==> src/rtl/clockwork_affine_pkg.sv <==
// Shared types for the affine iteration controllers and their address
// generators.
//   coord_t  : unsigned 16-bit iteration coordinate
//   stride_t : signed 16-bit per-dimension stride
//   acc_t    : signed 32-bit affine accumulator
// term_product() forms one stride*coord term. The coordinate is
// zero-extended before the signed multiply so a large coordinate is never
// read as a negative one.
package clockwork_affine_pkg;

  typedef logic        [15:0] coord_t;
  typedef logic signed [15:0] stride_t;
  typedef logic signed [31:0] acc_t;

  localparam int DIMS_MAX = 4;

  function automatic acc_t term_product(input stride_t stride, input coord_t coord);
    acc_t s_ext;
    acc_t c_ext;
    s_ext = acc_t'(stride);
    c_ext = acc_t'($signed({1'b0, coord}));
    return s_ext * c_ext;
  endfunction

endpackage

==> src/rtl/affine_bank_addr_gen_if.sv <==
// Coordinate-in / bank-port-out bundle for affine_bank_addr_gen.
//   d         : DIMS unsigned coordinates, d[0] outermost
//   valid     : coordinate valid
//   bank_en   : address strobe to the bank
//   bank_addr : bank word address
// master = controller side (drives d/valid), slave = address generator.
interface affine_bank_addr_gen_if
  import clockwork_affine_pkg::*;
#(
  parameter int DIMS   = 3,
  parameter int ADDR_W = 12
);

  coord_t [DIMS-1:0] d;
  logic              valid;
  logic              bank_en;
  logic [ADDR_W-1:0] bank_addr;

  modport master (output d, output valid, input bank_en, input bank_addr);
  modport slave  (input d, input valid, output bank_en, output bank_addr);

endinterface

==> src/rtl/affine_bank_addr_gen_term_mul.sv <==
// affine_term_mul: one registered stride*coord product (pipeline stage 1).
//   clk, rst : clock, synchronous active-high reset
//   en       : capture enable (coordinate valid)
//   coord    : unsigned coordinate
//   prod     : registered signed 32-bit product
module affine_term_mul
  import clockwork_affine_pkg::*;
#(
  parameter stride_t STRIDE = 16'sd0
) (
  input  logic   clk,
  input  logic   rst,
  input  logic   en,
  input  coord_t coord,
  output acc_t   prod
);

  acc_t prod_d;
  acc_t prod_q;

  always_comb begin
    prod_d = prod_q;
    if (en) begin
      prod_d = term_product(STRIDE, coord);
    end
  end

  always_ff @(posedge clk) begin
    if (rst) begin
      prod_q <= '0;
    end else begin
      prod_q <= prod_d;
    end
  end

  assign prod = prod_q;

endmodule

==> src/rtl/affine_bank_addr_gen.sv <==
// affine_bank_addr_gen: maps affine iteration points to bank addresses,
//   addr = (OFFSET + S0*d[0] + S1*d[1] + S2*d[2]) mod DEPTH,
// two-cycle pipeline, one op per cycle, no backpressure.
// Ports:
//   clk, rst  : clock, synchronous active-high reset
//   flush     : drops every in-flight point (counter and flags kept)
//   bus       : slave side of affine_bank_addr_gen_if (d/valid in,
//               bank_en/bank_addr out)
//   op_count  : strobes issued since reset, saturating
//   done      : sticky, set once op_count reaches NUM_OPS
//   oob       : sticky out-of-range flag
// Optional feature: define AFFINE_BANK_ADDR_GEN_BOUNDS_CHECK_EN to flag sums
// outside [0, DEPTH); otherwise oob is tied low and no compare is built.
// Supports DIMS of 1 to 3.
module affine_bank_addr_gen
  import clockwork_affine_pkg::*;
#(
  parameter int          DIMS    = 3,
  parameter int          DEPTH   = 4096,
  parameter int          ADDR_W  = $clog2(DEPTH),
  parameter acc_t        OFFSET  = 32'sd0,
  parameter stride_t     S0      = 16'sd0,
  parameter stride_t     S1      = 16'sd64,
  parameter stride_t     S2      = 16'sd1,
  parameter logic [31:0] NUM_OPS = 32'd4096
) (
  input  logic                 clk,
  input  logic                 rst,
  input  logic                 flush,
  affine_bank_addr_gen_if.slave bus,
  output logic [31:0]          op_count,
  output logic                 done,
  output logic                 oob
);

  acc_t prod [DIMS];

  for (genvar i = 0; i < DIMS; i++) begin : g_term
    localparam stride_t STRIDE = (i == 0) ? S0 : ((i == 1) ? S1 : S2);
    affine_term_mul #(.STRIDE(STRIDE)) u_mul (
      .clk   (clk),
      .rst   (rst),
      .en    (bus.valid),
      .coord (bus.d[i]),
      .prod  (prod[i])
    );
  end

  logic              s1_vld_d, s1_vld_q;
  logic              en_d, en_q;
  logic [ADDR_W-1:0] addr_d, addr_q;
  logic [31:0]       cnt_d, cnt_q;
  logic              done_d, done_q;
  acc_t              sum_c;

  always_comb begin
    s1_vld_d = bus.valid & ~flush;
    sum_c    = OFFSET;
    for (int i = 0; i < DIMS; i++) begin
      sum_c = sum_c + prod[i];
    end
    en_d   = s1_vld_q & ~flush;
    // Truncation is the modulo-DEPTH wrap, negative sums included.
    addr_d = en_d ? sum_c[ADDR_W-1:0] : addr_q;
    cnt_d  = (en_d && (cnt_q != '1)) ? cnt_q + 32'd1 : cnt_q;
    // cnt_d rather than cnt_q so done rises with the strobe that completes the sweep.
    done_d = done_q | (cnt_d >= NUM_OPS);
  end

  always_ff @(posedge clk) begin
    if (rst) begin
      s1_vld_q <= 1'b0;
      en_q     <= 1'b0;
      addr_q   <= '0;
      cnt_q    <= '0;
      done_q   <= 1'b0;
    end else begin
      s1_vld_q <= s1_vld_d;
      en_q     <= en_d;
      addr_q   <= addr_d;
      cnt_q    <= cnt_d;
      done_q   <= done_d;
    end
  end

`ifdef AFFINE_BANK_ADDR_GEN_BOUNDS_CHECK_EN
  logic oob_d, oob_q;

  always_comb begin
    oob_d = oob_q | (en_d & ((sum_c < 0) | (sum_c >= acc_t'(DEPTH))));
  end

  always_ff @(posedge clk) begin
    if (rst) begin
      oob_q <= 1'b0;
    end else begin
      oob_q <= oob_d;
    end
  end

  assign oob = oob_q;
`else
  logic sum_hi_unused;
  assign sum_hi_unused = ^sum_c[31:ADDR_W];
  assign oob           = 1'b0;
`endif

  assign bus.bank_en   = en_q;
  assign bus.bank_addr = addr_q;
  assign op_count      = cnt_q;
  assign done          = done_q;

endmodule
==> src/flat_wrapper.sv <==
// flat-port wrapper written by rule: the top's interface ports become plain ports
module affine_bank_addr_gen_flat import clockwork_affine_pkg::*;
#(
  parameter int          DIMS    = 3,
  parameter int          DEPTH   = 4096,
  parameter int          ADDR_W  = $clog2(DEPTH),
  parameter acc_t        OFFSET  = 32'sd0,
  parameter stride_t     S0      = 16'sd0,
  parameter stride_t     S1      = 16'sd64,
  parameter stride_t     S2      = 16'sd1,
  parameter logic [31:0] NUM_OPS = 32'd4096
)
  (clk, rst, flush, op_count, done, oob, bus_d, bus_valid, bus_bank_en, bus_bank_addr);
  affine_bank_addr_gen_if #(.DIMS(DIMS), .ADDR_W(ADDR_W)) bus_i ();
  input  logic clk;
  input  logic rst;
  input  logic flush;
  output logic [31:0] op_count;
  output logic done;
  output logic oob;
  input wire logic [$bits(bus_i.d)-1:0] bus_d;
  input wire logic [$bits(bus_i.valid)-1:0] bus_valid;
  output wire logic [$bits(bus_i.bank_en)-1:0] bus_bank_en;
  output wire logic [$bits(bus_i.bank_addr)-1:0] bus_bank_addr;
  assign bus_i.d = bus_d;
  assign bus_i.valid = bus_valid;
  assign bus_bank_en = bus_i.bank_en;
  assign bus_bank_addr = bus_i.bank_addr;
  affine_bank_addr_gen #(.DIMS(DIMS), .DEPTH(DEPTH), .ADDR_W(ADDR_W), .OFFSET(OFFSET), .S0(S0), .S1(S1), .S2(S2), .NUM_OPS(NUM_OPS)) u_core (.clk(clk), .rst(rst), .flush(flush), .bus(bus_i), .op_count(op_count), .done(done), .oob(oob));
endmodule
==> config.mk <==
export PLATFORM = asap7
export DESIGN_NAME = affine_bank_addr_gen_flat
export DESIGN_NICKNAME = d
export VERILOG_FILES = /design/src/rtl/clockwork_affine_pkg.sv /design/src/rtl/affine_bank_addr_gen_if.sv /design/src/rtl/affine_bank_addr_gen_term_mul.sv /design/src/rtl/affine_bank_addr_gen.sv /design/src/flat_wrapper.sv
export SDC_FILE = /design/constraint.sdc
export NUM_CORES = 1
export LEC_CHECK = 0
export ABC_AREA = 1
export BUFFER_PORTS_ARGS = -buffer_cell BUFx2_ASAP7_75t_R
export CORE_ASPECT_RATIO = 0.6
export CORE_MARGIN = 2
export CORE_UTILIZATION = 34
export CORNER = BC
export DETAILED_ROUTE_END_ITERATION = 10
export PLACE_DENSITY_LB_ADDON = 0.1
export SYNTH_ARGS = -nofsm -noshare
export SYNTH_HDL_FRONTEND = slang
export SYNTH_SLANG_ARGS = --single-unit
==> constraint.sdc <==
# times in ps, capacitances in fF
create_clock -name clk -period 275 [get_ports clk]
set_input_delay 13.75 -clock clk [delete_from_list [all_inputs] [get_ports clk]]
set_output_delay 13.75 -clock clk [all_outputs]
set_load 2 [all_outputs]
# After elaboration in Yosys (flattened, before gate mapping)
# Cells that the tools add are included.
# word_totals
out_inout_bits	47
latch_bits	0
n_memories	0
rom_bits	0
elab_cells	17
regBits	65
ram_bits	0
in_bits	52
# op_classes
eq_ne	1
n_lt_le_gt_ge	1
add_sub_neg	2
n_reduce_logical	1
n_bitwise	4
shift	0
muxes	1
mul	0
n_div	0
# ops
cell	n
adder 32 x 1 -> 32 bit, second input constant	1
greater-or-equal comparator 32 x 13 -> 1 bit, second input constant	1
two-way mux 32 bit	1
inequality test 32 bit, second input constant	1
adder 12 bit	1
bitwise AND 1 bit	2
logical AND 1 bit	1
inverter 1 bit	1
bitwise OR 1 bit	1

# Depth between registers and ports, before layout
# Gate-level depths: netlist of the first run.
# logic_depth
word_depth	6
depth_mapped	12
mapped_depth_nobuf	12

# Hierarchy
# From an unflattened synthesis of the first run, not the netlist that was laid out.
# unflattened
cells_unflattened	730
hier_area_um2	84.651
# modules_own_cells
mod	seq_area_each_um2	area_per_inst_um2	instances	cells_each
affine_bank_addr_gen	13.705	55.331	1	491
affine_term_mul at u_core.g_term[1].u_mul ...	4.666	13.472	2	103
affine_term_mul at u_core.g_term[0].u_mul	0.000	2.377	1	33

# Least setup slack after synthesis of the first run
# Ideal clock, no wire load.
# synth_timing
kind	register -> register
startpoint	register u_core.cnt_q[0], in the netlist u_core.op_count[0]
endpoint	register u_core.done_q, in the netlist u_core.done
path_slack_ps	29.2
path_buffers	2
period_less_slack_ps	245.8
t_arrival_ps	231.7
required_ps	260.9
setup_time_ps	14.1
path_stages_with_launch	13
cell_sequence	DFFHQNx1 NOR2x2 NAND2x2 NOR2x2 NAND2x2 OAI21x1 BUFx6f BUFx12f OAI21x1 NAND2x1 NAND3x1 NOR3x1 AOI21x1
# synth_via
elab_chain_cells	5
elab_cells_between_ends	6
cone_classes	1 x add/sub; 1 x order compare; 1 x eq/ne; 1 x mux; 1 x bitwise; 1 x reduce/logical
# synth_rtl
item	line	source
start, declared	affine_bank_addr_gen.sv:52	logic [31:0] cnt_d, cnt_q;
start signal, assigned	affine_bank_addr_gen.sv:81	cnt_q <= cnt_d;
parallel branches: the longest is 2 deep, another holds adder 32 x 1 -> 32 bit	--	
two-way mux 32 bit (*)	affine_bank_addr_gen.sv:65	cnt_d = (en_d && (cnt_q != '1)) ? cnt_q + 32'd1 : cnt_q;
greater-or-equal comparator 32 x 13 -> 1 bit (*)	affine_bank_addr_gen.sv:67	done_d = done_q | (cnt_d >= NUM_OPS);
bitwise OR 1 bit (*)	affine_bank_addr_gen.sv:67	
end signal, assigned	affine_bank_addr_gen.sv:82	done_q <= done_d;
end, declared	affine_bank_addr_gen.sv:53	logic done_d, done_q;
# Mark *: on every way between the ends.
# A chain may end at the register's enable or synchronous reset.

# Worst setup path in the final report of the first run
# layout_timing
startpoint	register u_core.cnt_q[12], in the netlist u_core.op_count[12]
endpoint	register u_core.done_q, in the netlist u_core.done
# The elaborated chain is that of the path after synthesis.

==> impl_metrics.env, run 1 <==
export IMPL_stdcell_count=648
export IMPL_first_iter_violations=37
export IMPL_synth_area_top_cells="DFFHQNx1, NOR2x1, NAND2x1"
export IMPL_cts_root_buf="BUFx4"
export IMPL_die_area_sq_um=280
export IMPL_initial_core_util_pct=35.4
export IMPL_layout_drive_gt1_share_pct=41.0
export IMPL_critPathArrivalTime_ps=296
export IMPL_place_congestion=0.546
export IMPL_synth_top_cell_by_area="DFFHQNx1"
export IMPL_slew_viol_final=0
export IMPL_fp_dieH_um=13.8
export IMPL_area_growth_syn_to_layout_pct=21.8
export IMPL_cts_htree_levels=3
export IMPL_p_total_mw=0.773
export IMPL_fin_worst_skew_ps=3.36
export IMPL_critPathKind="flop to flop"
export IMPL_outcome="complete, no violations"
export IMPL_syn_inst=457
export IMPL_max_freq_ghz=3.84
export IMPL_ys_async_sr_fraction_pct=0
export IMPL_cts_tree="built"
export IMPL_cts_buffer_depth=2
export IMPL_antenna_cells=0
export IMPL_grt_pass1_wl_um=1960
export IMPL_min_period_ps=260
export IMPL_synth_flop_cell="DFFHQNx1"
export IMPL_clk_latency_ps=47
export IMPL_worst_setup_path_start_kind="flop"
export IMPL_synth_fp_nets=513
export IMPL_dp_hpwl_um=999
export IMPL_grt_overflow=0
export IMPL_wl_per_cell_um=1.95
export IMPL_grtUsagem2_pct=14.3
export IMPL_finalWirelength_um=1260
export IMPL_slew_limit_headroom_pct=55.4
export IMPL_drt_first_pass_iters=3
export IMPL_cp_end_kind="flop"
export IMPL_powerDensity_nw_per_um2=11700
export IMPL_via_per_inst=6.07
export IMPL_setup_violations_final=0
export IMPL_cts_buffers=9
export IMPL_place_area_sq_um=61.0
export IMPL_hold_viol=0
export IMPL_synth_avg_cell_area_sq_um=0.119
export IMPL_io_buffers=67
export IMPL_ys_types=25
export IMPL_yosysMostFrequentCell="INVx1"
export IMPL_hold_path_class="primary input to flop"
export IMPL_grt_pass1_vias=3745
export IMPL_track_usage_pct=5.53
export IMPL_place_inst=593
export IMPL_num_vias=3935
export IMPL_rsz0062_at_grt="no"
export IMPL_final_area_sq_um=66.0
export IMPL_grt_use_m3_pct=8.88
export IMPL_worst_ep_required_time_ps=311
export IMPL_top_usage_layer="M2"
export IMPL_route_detailed_drc=0
export IMPL_synth_top_cell_area_share_pct=35.0
export IMPL_clock_sinks=65
export IMPL_cts_setup_buffers=0
export IMPL_ir_drop_mv=3.67
export IMPL_fin_crit_sh_pct=94.6
export IMPL_synth_commonest_cells="INVx1, NOR2x1, DFFHQNx1, NAND2x1, OA21x2"
export IMPL_drv_cap=0
export IMPL_fin_tns_setup_ps=0
export IMPL_syn_cell_area_sq_um=54.2
export IMPL_ios=99
export IMPL_clk_pin_slew_ps=19
export IMPL_grt_max_degree=26
export IMPL_use_m4_pct=2.31
export IMPL_row_count=35
export IMPL_ys_seq_elements=65
export IMPL_core_area_sq_um=153
export IMPL_worst_slew_pin_slew_ps=143
export IMPL_yosysSeqAreaShare_pct=35.0
export IMPL_p_leak_nw=41.6
export IMPL_detail_route_antenna_nets=0
export IMPL_yosys_warnings=1
export IMPL_path_max_fanout=19
export IMPL_die_w_um=20.3
export IMPL_fin_nets=629
export IMPL_fin_util_pct=43.1
## power by group
group	switching (mW)	internal, mW
Sequential	0.00565	0.366
Combinational	0.0376	0.0450
Clock	0.150	0.169
Total	0.193	0.581
## layout by cell type, fill, tap and decap left out, drive strengths merged
cell    Yosys  layout
AOI21      11      11
BUF        14     131
INV        82      86
DFFHQN     65      65
TIELO       1       1
AND3       10      10
AO31        1       1
OAI21      11      11
NOR3        4       4
AND2       23      23
NOR2       80      80
OA211      13      13
AND4        1       1
XOR2       15      15
OA21       42      42
NAND2      64      64
AO21        7       7
OR2         1       1
NAND3       8       8
FA          4       4
## kinds of logic (layout without fill, tap and decap cells)
group / after synthesis / after routing / synth area share (%)
DFF: 65 / 65 / 35.0
and+or+nand+nor: 191 / 191 / 33.0
AOI/OAI and AO/OA: 85 / 85 / 17.0
xor gates and xnor gates: 15 / 15 / 4.44
buffers and inverters: 96 / 217 / 9.01
other: 1 / 1 / 0.0807
adders and majority gates: 4 / 4 / 1.51
## flip-flops by register name (all words and copies together) (netlist names)
| name | cells |
|---|---|
| u_core.op_count | 32 |
| u_core.g_term.u_mul.prod | 18 |
| u_core.bus.bank_addr | 12 |
| u_core.bus.bank_en | 1 |
| u_core.done | 1 |
| u_core.s1_vld_q | 1 |
## worst paths after layout
kind	start	to	slack, ps	cells after the start
max	u_core.op_count[12]	u_core.done	15	12
min	rst	u_core.done	2	3
max reg2reg	u_core.op_count[12]	u_core.done	15	12
min reg2reg	u_core.bus.bank_addr[7]	u_core.bus.bank_addr[7]	37	1
## final cells by class
cell class                      instances  area, sq um
Multi-Input combinational cell        295         30.3
Tap cell                               70         2.04
Timing Repair Buffer                  119         8.95
Sequential cell                        65         19.0
Tie cell                                1       0.0437
Clock inverter                          4        0.365
Inverter                               82         3.60
Clock buffer                           12         1.71
Fill cell                             857         87.1
## metal layers
layer | routed length [um] | part of all wire [%]
M4 | 88 | 7.0
M6 | 0 | 0
M5 | 49 | 3.9
M2 | 631 | 50
M3 | 494 | 39
M7 | 0 | 0
## worst max-delay path, stage by stage, from the launching register on
cell and delay, ps:
DFFHQNx1 50, NOR2x1 19, NAND2x1 21, NOR2x1 17, NAND2x2 17, OAI21x1 12
BUFx4f 30, AND2x2 24, NOR2x1 10, NOR2x1 10, NAND2x1 13, NOR3x1 11
AOI21x1 9
## per-stage QoR
stage          worst slack (ps)  hold slack [ps]
3_3_place_gp               11.1             30.5
5_1_grt                    1.44            0.627
2_1_floorplan              29.2             16.9
3_5_place_dp               9.28             30.5
6_report                   14.7             2.28
4_1_cts                    6.58            0.398
## timing repair
| item | in CTS | in global routing |
|---|---|---|
| endpoints found under the hold margin | 19 | 0 |
| gates resized for setup | 0 | 2 |
| hold buffers | 39 | 0 |
| setup endpoints to repair | 0 | 1 |
Note: power is estimated with default switching activity, not from simulation.
==> inputs of run 2 (changes only) <==
--- a/config.mk
+++ b/config.mk
@@ -6,13 +6,14 @@
 export NUM_CORES = 1
 export LEC_CHECK = 0
 export ABC_AREA = 1
-export BUFFER_PORTS_ARGS = -buffer_cell BUFx2_ASAP7_75t_R
+export ABC_CLOCK_PERIOD_IN_PS = 275
+export BUFFER_PORTS_ARGS = -buffer_cell BUFx3_ASAP7_75t_R
 export CORE_ASPECT_RATIO = 0.6
 export CORE_MARGIN = 2
 export CORE_UTILIZATION = 34
 export CORNER = BC
 export DETAILED_ROUTE_END_ITERATION = 10
-export PLACE_DENSITY_LB_ADDON = 0.1
+export PLACE_DENSITY = 0.58
 export SYNTH_ARGS = -nofsm -noshare
 export SYNTH_HDL_FRONTEND = slang
 export SYNTH_SLANG_ARGS = --single-unit
==> run 2 against run 1 <==
Compared with the run above: final area increased by 1.7%; critical path depth did not move; global-route usage about the same; first-iteration DRC count increased by 100%; worst setup slack lost 2.1 ps; die area is the same; sequential power is essentially flat; routed wire length up 0.63%; cell count grew 1.1%; critical endpoint unchanged.
==> impl_metrics.env, run 2 (synthesis results as in run 1) <==
export IMPL_outcome="complete, no violations"
export IMPL_io_buffers=67
export IMPL_critPathKind="flop to flop"
export IMPL_setup_violations_final=0
export IMPL_finalWirelength_um=1270
export IMPL_cts_setup_buffers=0
export IMPL_die_w_um=20.3
export IMPL_ir_drop_mv=3.86
export IMPL_worst_ep_required_time_ps=314
export IMPL_die_area_sq_um=280
export IMPL_area_growth_syn_to_layout_pct=23.9
export IMPL_cts_tree="built"
export IMPL_r2r_end="u_core.done"
export IMPL_hp_start="bus_d[18]"
export IMPL_multi_input_area_sq_um=30.3
export IMPL_fp_dieH_um=13.8
export IMPL_wl_per_cell_um=1.94
export IMPL_mostFrequentLayoutCells="INVx1, BUFx3, NOR2x1"
export IMPL_powerDensity_nw_per_um2=11100
export IMPL_hold_path_depth=4
export IMPL_final_area_sq_um=67.2
export IMPL_clk_pin_slew_ps=18
export IMPL_initial_core_util_pct=35.4
export IMPL_fin_tns_setup_ps=0
export IMPL_clk_latency_ps=47
export IMPL_row_count=35
export IMPL_ios=99
export IMPL_worst_slew_pin_slew_ps=139
export IMPL_slew_viol_final=0
export IMPL_grt_max_degree=35
export IMPL_fin_hold_ws_ps=3.07
export IMPL_fin_ws_ps=12.6
export IMPL_num_vias=4016
export IMPL_fin_util_pct=43.9
export IMPL_m4WireLength_um=130
export IMPL_place_inst=592
export IMPL_rsz0062_at_grt="no"
export IMPL_dp_hpwl_um=993
export IMPL_stdcell_count=655
export IMPL_cts_htree_levels=3
export IMPL_reg2reg_depth=12
export IMPL_p_leak_nw=43.4
export IMPL_grt_pass1_vias=3687
export IMPL_r2r_slack_ps=13
export IMPL_grt_pass1_wl_um=1960
export IMPL_first_iter_violations=75
export IMPL_regToRegStartpoint="u_core.op_count[12]"
export IMPL_p_total_mw=0.745
export IMPL_cts_buffers=9
export IMPL_clock_sinks=65
export IMPL_fillerInstances=809
export IMPL_wl_m3_um=488
export IMPL_max_freq_ghz=3.81
export IMPL_hold_path_class="primary input to flop"
export IMPL_dp_slack_ps=10.8
export IMPL_fin_worst_skew_ps=2.90
export IMPL_top_layer_used="M5"
export IMPL_min_to="u_core.g_term[1].u_mul.prod[8]"
export IMPL_slew_limit_headroom_pct=56.5
export IMPL_min_period_ps=262
export IMPL_via_per_inst=6.13
export IMPL_detail_route_antenna_nets=0
export IMPL_fin_crit_sh_pct=95.4
export IMPL_cts_buffer_depth=2
export IMPL_cts_root_buf="BUFx4"
export IMPL_worst_setup_path_start_kind="flop"
export IMPL_largest_reg_flops=32
export IMPL_drt_first_pass_iters=3
export IMPL_grt_overflow=0
export IMPL_fin_nets=636
export IMPL_track_usage_pct=5.55
export IMPL_route_detailed_drc=0
export IMPL_drv_cap=0
export IMPL_layout_drive_gt1_share_pct=41.5
export IMPL_layout_commonest_cell="INVx1"
export IMPL_register_area_sq_um=19.0
export IMPL_critPathArrivalTime_ps=301
export IMPL_place_congestion=0.564
export IMPL_antenna_cells=0
export IMPL_core_area_sq_um=153
export IMPL_cp_end_kind="flop"
export IMPL_hold_viol=0
export IMPL_wl_m2_um=610
export IMPL_path_max_fanout=19
export IMPL_place_area_sq_um=61.9
==> run 2: cell count changes in the layout (fill, tap and decap cells not counted), sizes merged <==
| cell | delta |
|---|---|
| INV | +1 |
| BUF | +6 |
==> run 2: critical path: stages, from the launching register on <==
cell,delay (ps)
DFFHQNx1,50
NOR2x1,19
NAND2x1,21
NOR2x1,18
NAND2x2,18
OAI21x1,13
BUFx4f,28
AND2x2,25
NOR2x1,10
NOR2x1,10
NAND2x1,14
NOR3x1,11
AOI21x1,9
==> run 2: worst max path at each step <==
stage,from,to,slack (ps)
2_1_floorplan,u_core.op_count[0],u_core.done,29
3_3_place_gp,u_core.op_count[12],u_core.done,13
3_5_place_dp,u_core.op_count[12],u_core.done,11
4_1_cts,u_core.op_count[12],u_core.done,10
5_1_grt,u_core.op_count[12],u_core.done,2
6_report,u_core.op_count[12],u_core.done,13
==> run 2: repair_timing <==
item	in CTS	in global routing
setup endpoints to repair	0	1
hold endpoints to repair	30	2
resized for setup	0	1
hold buffers	45	2
==> run 2: cell type report <==
cell class / count / area share, %
Timing Repair Buffer: 126 / 15.4
Tap cell: 70 / 3.04
Clock buffer: 11 / 2.06
Multi-Input combinational cell: 295 / 45.2
Inverter: 82 / 5.36
Clock inverter: 5 / 0.651
Tie cell: 1 / 0.0651
Sequential cell: 65 / 28.2
==> run 2: power breakdown <==
part	internal (mW)	switching [mW]
Combinational	0.0498	0.0387
Sequential	0.366	0.00564
Clock	0.139	0.146
Total	0.555	0.191
==> run 2: routing by layer <==
layer	track usage [%]	vias up
M3	8.57	188
M4	3.10	45
M2	14.2	2146
M6	0	0
M1	-	1637
M7	0	-
M5	1.57	0
==> inputs of run 3 (changes only) <==
--- a/config.mk
+++ b/config.mk
@@ -13,7 +13,9 @@
 export CORE_UTILIZATION = 34
 export CORNER = BC
 export DETAILED_ROUTE_END_ITERATION = 10
-export PLACE_DENSITY = 0.58
+export PLACE_DENSITY = 0.56
 export SYNTH_ARGS = -nofsm -noshare
 export SYNTH_HDL_FRONTEND = slang
+export SYNTH_HIERARCHICAL = 1
+export SYNTH_MINIMUM_KEEP_SIZE = 0
 export SYNTH_SLANG_ARGS = --single-unit
==> run 3 against run 2 <==
Compared with the run above: core utilization is 2.1 points lower; synthesized cell count is 34% higher; flip-flop and latch count stayed put; final area is 25% higher; largest power group unchanged; total power is 31% higher; sequential power hardly changed; highest routed layer unchanged; largest cell class unchanged; clock skew is 0.080 ps higher; synthesized area is 32% higher; first-iteration DRC count is 17% lower.
==> impl_metrics.env, run 3 <==
export IMPL_outcome="complete, no violations"
export IMPL_wl_per_cell_um=1.90
export IMPL_cts_htree_levels=3
export IMPL_fin_worst_skew_ps=2.98
export IMPL_syn_cell_area_sq_um=71.4
export IMPL_rsz0062_at_grt="no"
export IMPL_cts_buffer_depth=2
export IMPL_fin_ws_ps=12.4
export IMPL_regToRegStartpoint="u_core/g_term[2].u_mul/prod[9]"
export IMPL_r2r_slack_ps=12
export IMPL_reg2reg_depth=11
export IMPL_fin_tns_setup_ps=0
export IMPL_via_per_inst=5.95
export IMPL_route_detailed_drc=0
export IMPL_drv_cap=0
export IMPL_fin_nets=803
export IMPL_path_buf_inv=2
export IMPL_path_cells="INVx1 > FAx1 > NOR2x1 > OR2x2 > INVx1 > AND2x2 > AO21x1 > AO21x1 > NOR2x1 > XNOR2x2 > OA21x2"
export IMPL_max_freq_ghz=3.81
export IMPL_syn_inst=614
export IMPL_min_period_ps=263
export IMPL_fp_dieH_um=15.2
export IMPL_critPathMaxStageDelay_ps=52
export IMPL_layout_commonest_cell="NOR2x1"
export IMPL_core_area_sq_um=201
export IMPL_area_growth_syn_to_layout_pct=17.9
export IMPL_grt_overflow=0
export IMPL_dp_slack_ps=8.84
export IMPL_finalWirelength_um=1560
export IMPL_grt_pass1_vias=4604
export IMPL_dp_hpwl_um=1300
export IMPL_critPathTopFamily="simple AND/OR/NAND/NOR gates"
export IMPL_die_area_sq_um=346
export IMPL_fin_hold_ws_ps=3.12
export IMPL_track_usage_pct=5.60
export IMPL_hold_path_class="primary input to flop"
export IMPL_powerDensity_nw_per_um2=11600
export IMPL_grt_pass1_wl_um=2400
export IMPL_critPathKind="flop to flop"
export IMPL_cp_end_kind="flop"
export IMPL_hold_path_depth=5
export IMPL_hp_start="bus_d[18]"
export IMPL_clock_sinks=65
export IMPL_worst_slew_pin_slew_ps=102
export IMPL_worst_setup_path_start_kind="flop"
export IMPL_r2r_end="u_core/bus.bank_addr[10]"
export IMPL_slew_limit_headroom_pct=68.1
export IMPL_stdcell_count=824
export IMPL_clk_latency_ps=48
export IMPL_detail_route_antenna_nets=0
export IMPL_grt_max_degree=22
export IMPL_p_leak_nw=55.1
export IMPL_ios=99
export IMPL_yosys_warnings=36
export IMPL_p_total_mw=0.977
export IMPL_setup_violations_final=0
export IMPL_row_count=40
export IMPL_place_congestion=0.559
export IMPL_first_iter_violations=62
export IMPL_mostFrequentLayoutCells="NOR2x1, INVx1, BUFx3"
export IMPL_cts_tree="built"
export IMPL_slowest_stage="FAx1"
export IMPL_initial_core_util_pct=35.5
export IMPL_place_inst=764
export IMPL_hold_viol=0
export IMPL_cts_buffers=9
export IMPL_antenna_cells=0
export IMPL_worst_ep_required_time_ps=315
export IMPL_slew_viol_final=0
export IMPL_drt_first_pass_iters=3
export IMPL_die_w_um=22.7
export IMPL_critPathArrivalTime_ps=303
export IMPL_synth_avg_cell_area_sq_um=0.116
export IMPL_min_to="u_core/g_term[1].u_mul/prod[8]"
export IMPL_num_vias=4899
export IMPL_clk_pin_slew_ps=18
export IMPL_path_max_fanout=4
export IMPL_fin_crit_sh_pct=95.5
export IMPL_io_buffers=67
export IMPL_ir_drop_mv=5.29
export IMPL_cts_root_buf="BUFx4"
export IMPL_layout_drive_gt1_share_pct=34.8
export IMPL_largest_reg_flops=32
[run 3: worst reg2reg max path: stages (launching register included)]
cell	delay, ps
DFFHQNx1	36
INVx1	16
FAx1	52
NOR2x1	19
OR2x2	21
INVx1	12
AND2x2	18
AO21x1	16
AO21x1	18
NOR2x1	10
XNOR2x2	22
OA21x2	15
[run 3: repair_timing]
item                                    4_1_cts  5_1_grt
endpoints found under the setup margin        0        1
hold buffers                                 40        1
endpoints found under the hold margin        25        1
resized for setup                             0        2
setup buffers                                 0        3
[run 3: area by class of cell]
class,instances,area [sq um]
Clock buffer,12,2.03
Tie cell,19,0.831
Multi-Input combinational cell,399,43.1
Fill cell,1035,117
Clock inverter,4,0.321
Timing Repair Buffer,137,11.4
Sequential cell,65,19.0
Inverter,108,5.15
Tap cell,80,2.33
[run 3: per-layer routing]
| metal | vias up | global-route usage, % | wire length (um) | part of all wire, % |
|---|---|---|---|---|
| M1 | 2033 | - | - | - |
| M2 | 2596 | 14.5 | 736 | 47 |
| M3 | 221 | 8.82 | 607 | 39 |
| M4 | 49 | 2.56 | 159 | 10 |
| M5 | 0 | 1.72 | 60 | 3.8 |
| M6 | 0 | 0 | 0 | 0 |
| M7 | - | 0 | 0 | 0 |
[run 3: worst max path at each step]
| stage | start | endpoint | slack (ps) | cells past startpoint |
|---|---|---|---|---|
| 2_1_floorplan | u_core/g_term[1].u_mul/prod[9] | u_core/bus.bank_addr[10] | 29 | 11 |
| 5_1_grt | u_core/g_term[2].u_mul/prod[9] | u_core/bus.bank_addr[10] | 3 | 11 |
| 3_5_place_dp | u_core/g_term[2].u_mul/prod[9] | u_core/bus.bank_addr[10] | 9 | 11 |
| 6_report | u_core/g_term[2].u_mul/prod[9] | u_core/bus.bank_addr[10] | 12 | 11 |
| 3_3_place_gp | u_core/g_term[2].u_mul/prod[9] | u_core/bus.bank_addr[10] | 11 | 11 |
| 4_1_cts | u_core/op_count[16] | u_core/done | 7 | 12 |
[run 3: power by group]
part           internal, mW  switching [mW]
sequential            0.366         0.00355
clock                 0.207           0.151
combinational         0.125           0.125
total                 0.698           0.279
[run 3: through the flow]
stage | util [%] | area (sq um)
floorplan | - | 72.0
global placement | 39.0 | 78.4
global route | 41.8 | 84.1
CTS | 41.6 | 83.7
finish | 41.8 | 84.1
detailed placement | 39.0 | 78.4
